<file path="src/rtl/sop_pkg.sv">
// -----------------------------------------------------------------------------
// sop_pkg
// Shared definitions for the sum-of-products sweep unit:
//   - sop_state_t      : sweep controller state encoding (IDLE/SWEEP/DONE)
//   - SOP_DEFAULT_MASK : reset minterm mask for f = m(1,3,4,7), bit i = f(i)
// -----------------------------------------------------------------------------
package sop_pkg;

    typedef enum logic [1:0] {
        IDLE  = 2'd0,
        SWEEP = 2'd1,
        DONE  = 2'd2
    } sop_state_t;

    localparam logic [7:0] SOP_DEFAULT_MASK = 8'b1001_1010;

endpackage

</file>
<file path="src/rtl/sop_lut.sv">
// -----------------------------------------------------------------------------
// sop_lut
// Combinational 2^N-to-1 minterm selector: returns mask[idx], i.e. the value
// of the programmed Boolean function at input combination idx.
// Ports:
//   mask : input,  2^N bits, truth table (bit i = f(i))
//   idx  : input,  N bits,   minterm index (idx[N-1] is the MSB variable)
//   sel  : output, 1 bit,    f(idx)
// -----------------------------------------------------------------------------
module sop_lut #(
    parameter int N = 3
) (
    input  logic [(1<<N)-1:0] mask,
    input  logic [N-1:0]      idx,
    output logic              sel
);

    assign sel = mask[idx];

endmodule

</file>
<file path="src/rtl/sop_sweep_unit.sv">
// -----------------------------------------------------------------------------
// sop_sweep_unit
// Programmable N-input sum-of-products evaluator. The live path registers
// f(x_in) every cycle; the sweep path streams f(i) for i = 0..2^N-1 over a
// valid/ready interface and reports how many minterms evaluate to 1.
// Ports:
//   clk, reset           : clock (rising edge), async active-high reset
//   load, mask_in        : write a new truth table (accepted in IDLE only)
//   x_in, s              : live input vector and registered f(x_in)
//   start                : begin a sweep (accepted in IDLE only)
//   sw_valid, sw_ready   : sweep beat handshake
//   sw_idx, sw_out       : beat minterm index and f(sw_idx)
//   busy, done           : sweep in progress / one-cycle end-of-sweep pulse
//   ones_count           : number of 1-minterms found by the last sweep
// -----------------------------------------------------------------------------
module sop_sweep_unit
    import sop_pkg::*;
#(
    parameter int                N         = 3,
    parameter logic [(1<<N)-1:0] MASK_INIT = SOP_DEFAULT_MASK
) (
    input  logic              clk,
    input  logic              reset,
    input  logic              load,
    input  logic [(1<<N)-1:0] mask_in,
    input  logic [N-1:0]      x_in,
    output logic              s,
    input  logic              start,
    output logic              sw_valid,
    input  logic              sw_ready,
    output logic [N-1:0]      sw_idx,
    output logic              sw_out,
    output logic              busy,
    output logic              done,
    output logic [N:0]        ones_count
);

    localparam logic [N-1:0] IDX_LAST = {N{1'b1}};
    localparam logic [N-1:0] IDX_ONE  = N'(1);

    sop_state_t        state_r;
    logic [(1<<N)-1:0] mask_r;
    logic [N-1:0]      idx_r;
    logic [N:0]        acc_r;
    logic [N:0]        ones_count_r;
    logic              s_r;
    logic              sw_valid_r;
    logic              busy_r;
    logic              done_r;
    logic              live_bit_s;
    logic              sweep_bit_s;
    logic [N:0]        acc_next_s;

    sop_lut #(.N(N)) u_live_lut (
        .mask (mask_r),
        .idx  (x_in),
        .sel  (live_bit_s)
    );

    sop_lut #(.N(N)) u_sweep_lut (
        .mask (mask_r),
        .idx  (idx_r),
        .sel  (sweep_bit_s)
    );

    // Accumulator is one bit wider than idx so an all-ones mask counts 2^N.
    assign acc_next_s = acc_r + {{N{1'b0}}, sweep_bit_s};

    // Live evaluation register and sweep controller.
    always_ff @(posedge clk or posedge reset) begin
        if (reset) begin
            state_r      <= IDLE;
            mask_r       <= MASK_INIT;
            idx_r        <= {N{1'b0}};
            acc_r        <= {(N+1){1'b0}};
            ones_count_r <= {(N+1){1'b0}};
            s_r          <= 1'b0;
            sw_valid_r   <= 1'b0;
            busy_r       <= 1'b0;
            done_r       <= 1'b0;
        end else begin
            s_r <= live_bit_s;
            case (state_r)
                IDLE: begin
                    // A same-cycle load lands together with start, so the
                    // first beat already sees the new mask.
                    if (load) begin
                        mask_r <= mask_in;
                    end
                    if (start) begin
                        state_r    <= SWEEP;
                        idx_r      <= {N{1'b0}};
                        acc_r      <= {(N+1){1'b0}};
                        sw_valid_r <= 1'b1;
                        busy_r     <= 1'b1;
                    end
                end
                SWEEP: begin
                    // sw_valid is always high here, so sw_ready alone marks
                    // an accepted beat; the mask is frozen until IDLE.
                    if (sw_ready) begin
                        acc_r <= acc_next_s;
                        if (idx_r == IDX_LAST) begin
                            state_r      <= DONE;
                            ones_count_r <= acc_next_s;
                            sw_valid_r   <= 1'b0;
                            done_r       <= 1'b1;
                        end else begin
                            idx_r <= idx_r + IDX_ONE;
                        end
                    end
                end
                DONE: begin
                    state_r <= IDLE;
                    done_r  <= 1'b0;
                    busy_r  <= 1'b0;
                end
                default: begin
                    state_r    <= IDLE;
                    sw_valid_r <= 1'b0;
                    done_r     <= 1'b0;
                    busy_r     <= 1'b0;
                end
            endcase
        end
    end

    assign s          = s_r;
    assign sw_valid   = sw_valid_r;
    assign sw_idx     = idx_r;
    assign sw_out     = sweep_bit_s;
    assign busy       = busy_r;
    assign done       = done_r;
    assign ones_count = ones_count_r;

endmodule

</file>
<file path="config.mk">
export PLATFORM = asap7
export DESIGN_NAME = sop_sweep_unit
export DESIGN_NICKNAME = d
export VERILOG_FILES = /design/src/rtl/sop_pkg.sv /design/src/rtl/sop_lut.sv /design/src/rtl/sop_sweep_unit.sv
export SDC_FILE = /design/constraint.sdc
export NUM_CORES = 1
export LEC_CHECK = 0
export BUFFER_PORTS_ARGS = -buffer_cell BUFx3_ASAP7_75t_R
export CORE_AREA = 1 1 7.3 7.5
export CORNER = BC
export CTS_CLUSTER_SIZE = 40
export DETAILED_ROUTE_END_ITERATION = 10
export DIE_AREA = 0 0 8.3 8.5
export MAX_ROUTING_LAYER = M5
export PLACE_DENSITY = 0.78
export SYNTH_ARGS = -nofsm -noshare
export SYNTH_HDL_FRONTEND = slang
export SYNTH_HIERARCHICAL = 1
export SYNTH_MINIMUM_KEEP_SIZE = 0
export SYNTH_SLANG_ARGS = --single-unit
</file>
<file path="constraint.sdc">
# times in ps, capacitances in fF
create_clock -name clk -period 364 [get_ports clk]
set_clock_uncertainty 20 [all_clocks]
set_input_delay 72.8 -clock clk [delete_from_list [all_inputs] [get_ports clk]]
set_output_delay 72.8 -clock clk [all_outputs]
set_load 0.5 [all_outputs]
</file>
* Word-level counts from Yosys, hierarchy flattened *
Index checks and enable logic that the tools add are counted.
Widths: inputs -> output; s select.

cells by class
  add/subtract/negate cells = 2
  order comparisons = 2
  equality and inequality tests = 7
  muxes and demuxes = 23
  bitwise gates (word level) = 3
  reductions and logical operators = 10

operators with widths
  operator             count
  $reduce_and 3->1     4
  $mux 3               3
  $lt 3x4->1 const B   2
  $mux 4               2
  $ne 2x2->1 const B   4
  $pmux 4 s2           1
  $reduce_and 4->1     2
  $mux 1               7
  $bmux 1 s3           2
  $mux 2               3
  $pmux 3 s2           1
  $add 4x1->4          1
  $pmux 1 s2           2
  $pmux 2 s2           1
  $reduce_and 2->1     2
  $add 3x1->3 const B  1
  $eq 3x3->1 const B   1
  $not 1->1            3
  $pmux 1 s3           1
  $eq 2x1->1 const B   1
  $eq 2x2->1 const B   1
  $logic_not 2->1      1
  $reduce_bool 2->1    1

storage, ports and cells
  register bits = 25
  input port bits = 16
  output and inout port bits = 12
  word-level logic and storage cells = 56

* Logic depth before layout (Yosys ltp) *
  word-level depth = 5
  mapped depth = 10
  mapped depth without buffers = 9

* Modules after synthesis *
Netlist, hierarchy kept.

modules (own cells, without submodules)
  module          instances  cells each  area an instance (um2)  sequential area each (um2)
  sop_sweep_unit  1          129         18.312                  9.477
  sop_lut         2          18          1.545                   0.000

* Worst setup path after synthesis *
No wires, ideal clock.

  kind = register to register
  start point = register idx_r[1] (netlist: sw_idx[1])
  end point = register acc_r[3]
  setup time = 14.7 ps
  arrival time = 230.7 ps
  required time = 329.3 ps
  path slack = 98.6 ps
  stages on the path, launching flop included = 11
  buffers on the path = 1
  period minus slack after synthesis = 265.4 ps
  path through = DFFASRHQNx1 -> INVx1 -> BUFx6f -> NAND2x1 -> OA211x2 -> OR3x1 -> NAND2x2 -> INVx1 -> OR4x1 -> XOR2x2 -> OA21x2

on the way
  cells in the longest elaborated chain, start to end = 5

ends and longest elaborated chain
  element                       line                   text
  from (decl)                   sop_sweep_unit.sv:43   logic [N-1:0] idx_r;
  from (signal assigned)        sop_sweep_unit.sv:74   idx_r <= {N{1'b0}};
  from (signal assigned)        sop_sweep_unit.sv:92   idx_r <= {N{1'b0}};
  from (signal assigned)        sop_sweep_unit.sv:109  idx_r <= idx_r + IDX_ONE;
  $bmux 1 s3                    sop_lut.sv:18          assign sel = mask[idx];
  $mux 1 (implied by the code)  sop_lut.sv:18
  named net sw_out              sop_sweep_unit.sv:32   output logic sw_out,
  $add 4x1->4                   sop_sweep_unit.sv:67   assign acc_next_s = acc_r + {{N{1'b0}}, sweep_bit_s};
  $mux 4                        sop_sweep_unit.sv:101  if (sw_ready) begin
  $pmux 4 s2                    sop_sweep_unit.sv:83   case (state_r)
  to (signal assigned)          sop_sweep_unit.sv:75   acc_r <= {(N+1){1'b0}};
  to (signal assigned)          sop_sweep_unit.sv:93   acc_r <= {(N+1){1'b0}};
  to (signal assigned)          sop_sweep_unit.sv:102  acc_r <= acc_next_s;
  to (decl)                     sop_sweep_unit.sv:44   logic [N:0] acc_r;

The timed path passes the listed nets, and every way through them passes these cells. The select of a mux whose other input is x is not followed.
A chain may end at the register's enable or synchronous reset.

* Final worst setup path *
  start point = register idx_r[1] (netlist: sw_idx[1])
  end point = output sw_out

on the way
  cells in the longest elaborated chain, start to end = 2

ends and longest elaborated chain
  element                       line
  $bmux 1 s3                    sop_lut.sv:18
  $mux 1 (implied by the code)  sop_lut.sv:18
  to (decl)                     sop_sweep_unit.sv:32

No other way between the ends. The select of a mux whose other input is x is not followed.

==> flow_metrics.env <==
export IMPL_status="finished, final reports clean"
export IMPL_diodes=0
export IMPL_period_needed_ps=311
export IMPL_final_cells=260
export IMPL_fmax_ghz=3.21
export IMPL_maxSlewViolCount=0
export IMPL_hold_viol_final=0
export IMPL_die_area_um2=70.6
export IMPL_portBuffers=27
export IMPL_drtIter0Drc=31
export IMPL_clock_sinks=25
export IMPL_clockBufferDepth=2
export IMPL_cts_resized=0
export IMPL_ys_seq_area_share_pct=44.3
export IMPL_ctsHtreeMaxLevel=1
export IMPL_startpoint="sw_idx[1]$_DFFE_PP0P_"
export IMPL_synth_seq_cells=25
export IMPL_yosys_warnings=34
export IMPL_worst_slew_margin_rel_pct=50.2
export IMPL_drv_cap=0
export IMPL_r2r_start="sw_idx[1]$_DFFE_PP0P_"
export IMPL_synth_simple_gate_area_share_pct=20.6
export IMPL_grt_overflow_total=0
export IMPL_dp_cells=256
export IMPL_fp_dieH_um=8.50
export IMPL_peakVddDrop_mv=6.03
export IMPL_ys_types=29
export IMPL_tightest_slew_ps=159
export IMPL_grt_pass1_vias=1478
export IMPL_dr_pass1_iters=2
export IMPL_min_from="done$_DFFE_PP0P_"
export IMPL_setup_violations=0
export IMPL_syn_inst=165
export IMPL_cts_hold_buffers_added=0
export IMPL_dp_final_hpwl_um=283
export IMPL_crit_type="reg -> out"
export IMPL_cts_setup_buffers=0
export IMPL_final_core_util_pct=66.8
export IMPL_core_um2=38.9
export IMPL_wl_um=346
export IMPL_power_density_nw_per_um2=23800
export IMPL_drc=0
export IMPL_syn_area_um2=21.4
export IMPL_crit_required_ps=271
export IMPL_period_share_pct=85.5
export IMPL_drt_vias_per_instance=5.65
export IMPL_ant_nets=0
export IMPL_hold_path_class="reg -> reg"
export IMPL_clock_latency_ps=36
export IMPL_start_kind="register"
export IMPL_wl_per_cell_um=1.33
export IMPL_grt_setup_unrepaired="no"
export IMPL_synth_area_leaders="DFFASRHQNx1 44%, INVx1 8.0%, NAND2x1 7.8%"
export IMPL_synth_top_area_share_pct=44.3
export IMPL_use_m3_pct=14.2
export IMPL_num_rows=23
export IMPL_cts_buffers=3
export IMPL_synthXorXnorAreaFrac_pct=3.00
export IMPL_crit_fanout=11
export IMPL_cts_tree="built"
export IMPL_async_flop_share_pct=100
export IMPL_cts_root_buf="BUFx2"
export IMPL_cp_arrival_ps=218
export IMPL_die_width_um=8.30
export IMPL_synth_compound_area_share_pct=20.6
export IMPL_start_util_pct=55.0
export IMPL_grt_max_degree=26
export IMPL_grt_busiest_layer="M2"
export IMPL_grt_use_total_pct=8.99
export IMPL_grt_pass1_wl_um=627
export IMPL_dr_total_vias=1470
export IMPL_layout_drive_gt1_share_pct=31.8
export IMPL_synth_flop_cell="DFFASRHQNx1"
export IMPL_synth_comb_area_leader="simple AND/OR/NAND/NOR gates"
export IMPL_ios=28
export IMPL_nFillCells=210
export IMPL_grt_m4_usage_pct=2.20
export IMPL_synth_adder_area_share_pct=0
export IMPL_nets=231
export IMPL_syn_avg_cell_area_um2=0.130
export IMPL_area_growth_pct=21.5
export IMPL_globalplace_congestion=0.541
export IMPL_end_kind="output pin"
export IMPL_clk_pin_slew_ps=31
export IMPL_yosys_area_top_type="DFFASRHQNx1"
export IMPL_tns_ps=0
export IMPL_use_m2_pct=15.1
export IMPL_power_leakage_uw=0.0127
[cell families after synthesis]
group	after synthesis
and+or+nand+nor	47
DFF	25
other	1
buffers and inverters	47
xor gates and xnor gates	4
AOI/OAI and AO/OA	41
[synth_stat cells, types with 2 or more instances]
library cell / number
DFFASRHQNx1: 25
INVx2: 2
BUFx3: 2
BUFx2: 2
AO21x1: 14
INVx1: 39
AND2x2: 5
XOR2x2: 3
BUFx6f: 2
NAND2x1: 19
AND3x1: 4
OA21x2: 11
OAI21x1: 2
NAND2x2: 2
AND4x1: 2
OR3x1: 9
OA211x2: 10
[area by class of cell]
| class | count | area, µm² | share of cell area, % |
|---|---|---|---|
| clock buffers | 4 | 0.452 | 1.74 |
| inverters | 41 | 1.82 | 7.01 |
| multi-input cells | 92 | 9.45 | 36.3 |
| flip-flops and latches | 25 | 9.48 | 36.5 |
| well taps | 46 | 1.34 | 5.16 |
| tie cells | 25 | 1.09 | 4.21 |
| repair buffers | 27 | 2.36 | 9.09 |
[path summary, 6_finish.rpt]
path / slack, ps / cells past startpoint / endpoint
max in group asynchronous: 217 / 2 / mask_r[7]$_DFFE_PP1P_
setup reg to reg: 85 / 9 / acc_r[3]$_DFFE_PP0P_
hold / removal: 20 / 1 / done$_DFFE_PP0P_
hold reg to reg: 20 / 1 / done$_DFFE_PP0P_
setup / recovery: 53 / 6 / sw_out
min in group asynchronous: 50 / 2 / ones_count[0]$_DFFE_PP0P_
[per-layer routing]
| metal | routed length [µm] | up-vias |
|---|---|---|
| M6 | 0 | 0 |
| M7 | 0 | - |
| M5 | 10 | 0 |
| M4 | 27 | 14 |
| M1 | - | 599 |
| M2 | 134 | 787 |
| M3 | 172 | 70 |
[layout by cell type, fill, tap and decap left out]
| cell | n |
|---|---|
| INVx1 | 39 |
| BUFx3 | 27 |
| DFFASRHQNx1 | 25 |
| TIEHIx1 | 25 |
| NAND2x1 | 19 |
| AO21x1 | 14 |
| OA21x2 | 11 |
| OA211x2 | 10 |
| OR3x1 | 9 |
| AND2x2 | 5 |
| AND3x1 | 4 |
| XOR2x2 | 3 |
| BUFx2 | 3 |
| INVx2 | 2 |
| AND4x1 | 2 |
| OAI21x1 | 2 |
| NAND2x2 | 2 |
| OR4x2 | 1 |
| XNOR2x2 | 1 |
| NAND3x1 | 1 |
| OA31x2 | 1 |
| AND5x1 | 1 |
| AO221x1 | 1 |
| OR2x2 | 1 |
| AOI211x1 | 1 |
| AOI21x1 | 1 |
| OR4x1 | 1 |
| NOR2x1 | 1 |
| BUFx12 | 1 |
[critical path, cell delays in order, from the launching register on]
cell	delay (ps)
DFFASRHQNx1	52
INVx1	35
NAND2x1	9
OA211x2	28
OR3x1	25
NAND2x2	16
BUFx3	15
[power breakdown]
group | internal [µW] | leakage, µW | total, µW | switching, µW
sequential | 173 | 0.00296 | 216 | 42.9
clock | 30.0 | 0.000359 | 60.7 | 30.7
combinational | 187 | 0.00942 | 341 | 154
[sequential cells by signal, summed over array words and instances (netlist names)]
name,cells
done,1
s,1
mask_r,8
acc_r,4
sw_idx,3
ones_count,4
sw_valid,1
state_r,2
busy,1
[metrics by stage]
step / hold WS [ps] / area (µm²) / worst slack [ps] / power, µW
2_1_floorplan: 18.2 / 22.5 / 98.6 / 502
3_3_place_gp: 19.4 / 25.5 / 94.0 / 554
3_5_place_dp: 20.5 / 25.5 / 89.2 / 562
4_1_cts: 20.3 / 26.0 / 52.7 / 621
5_1_grt: 21.1 / 26.0 / 43.7 / 643
6_report: 20.0 / 26.0 / 52.9 / 618
Power figures use the tool's default switching activity.
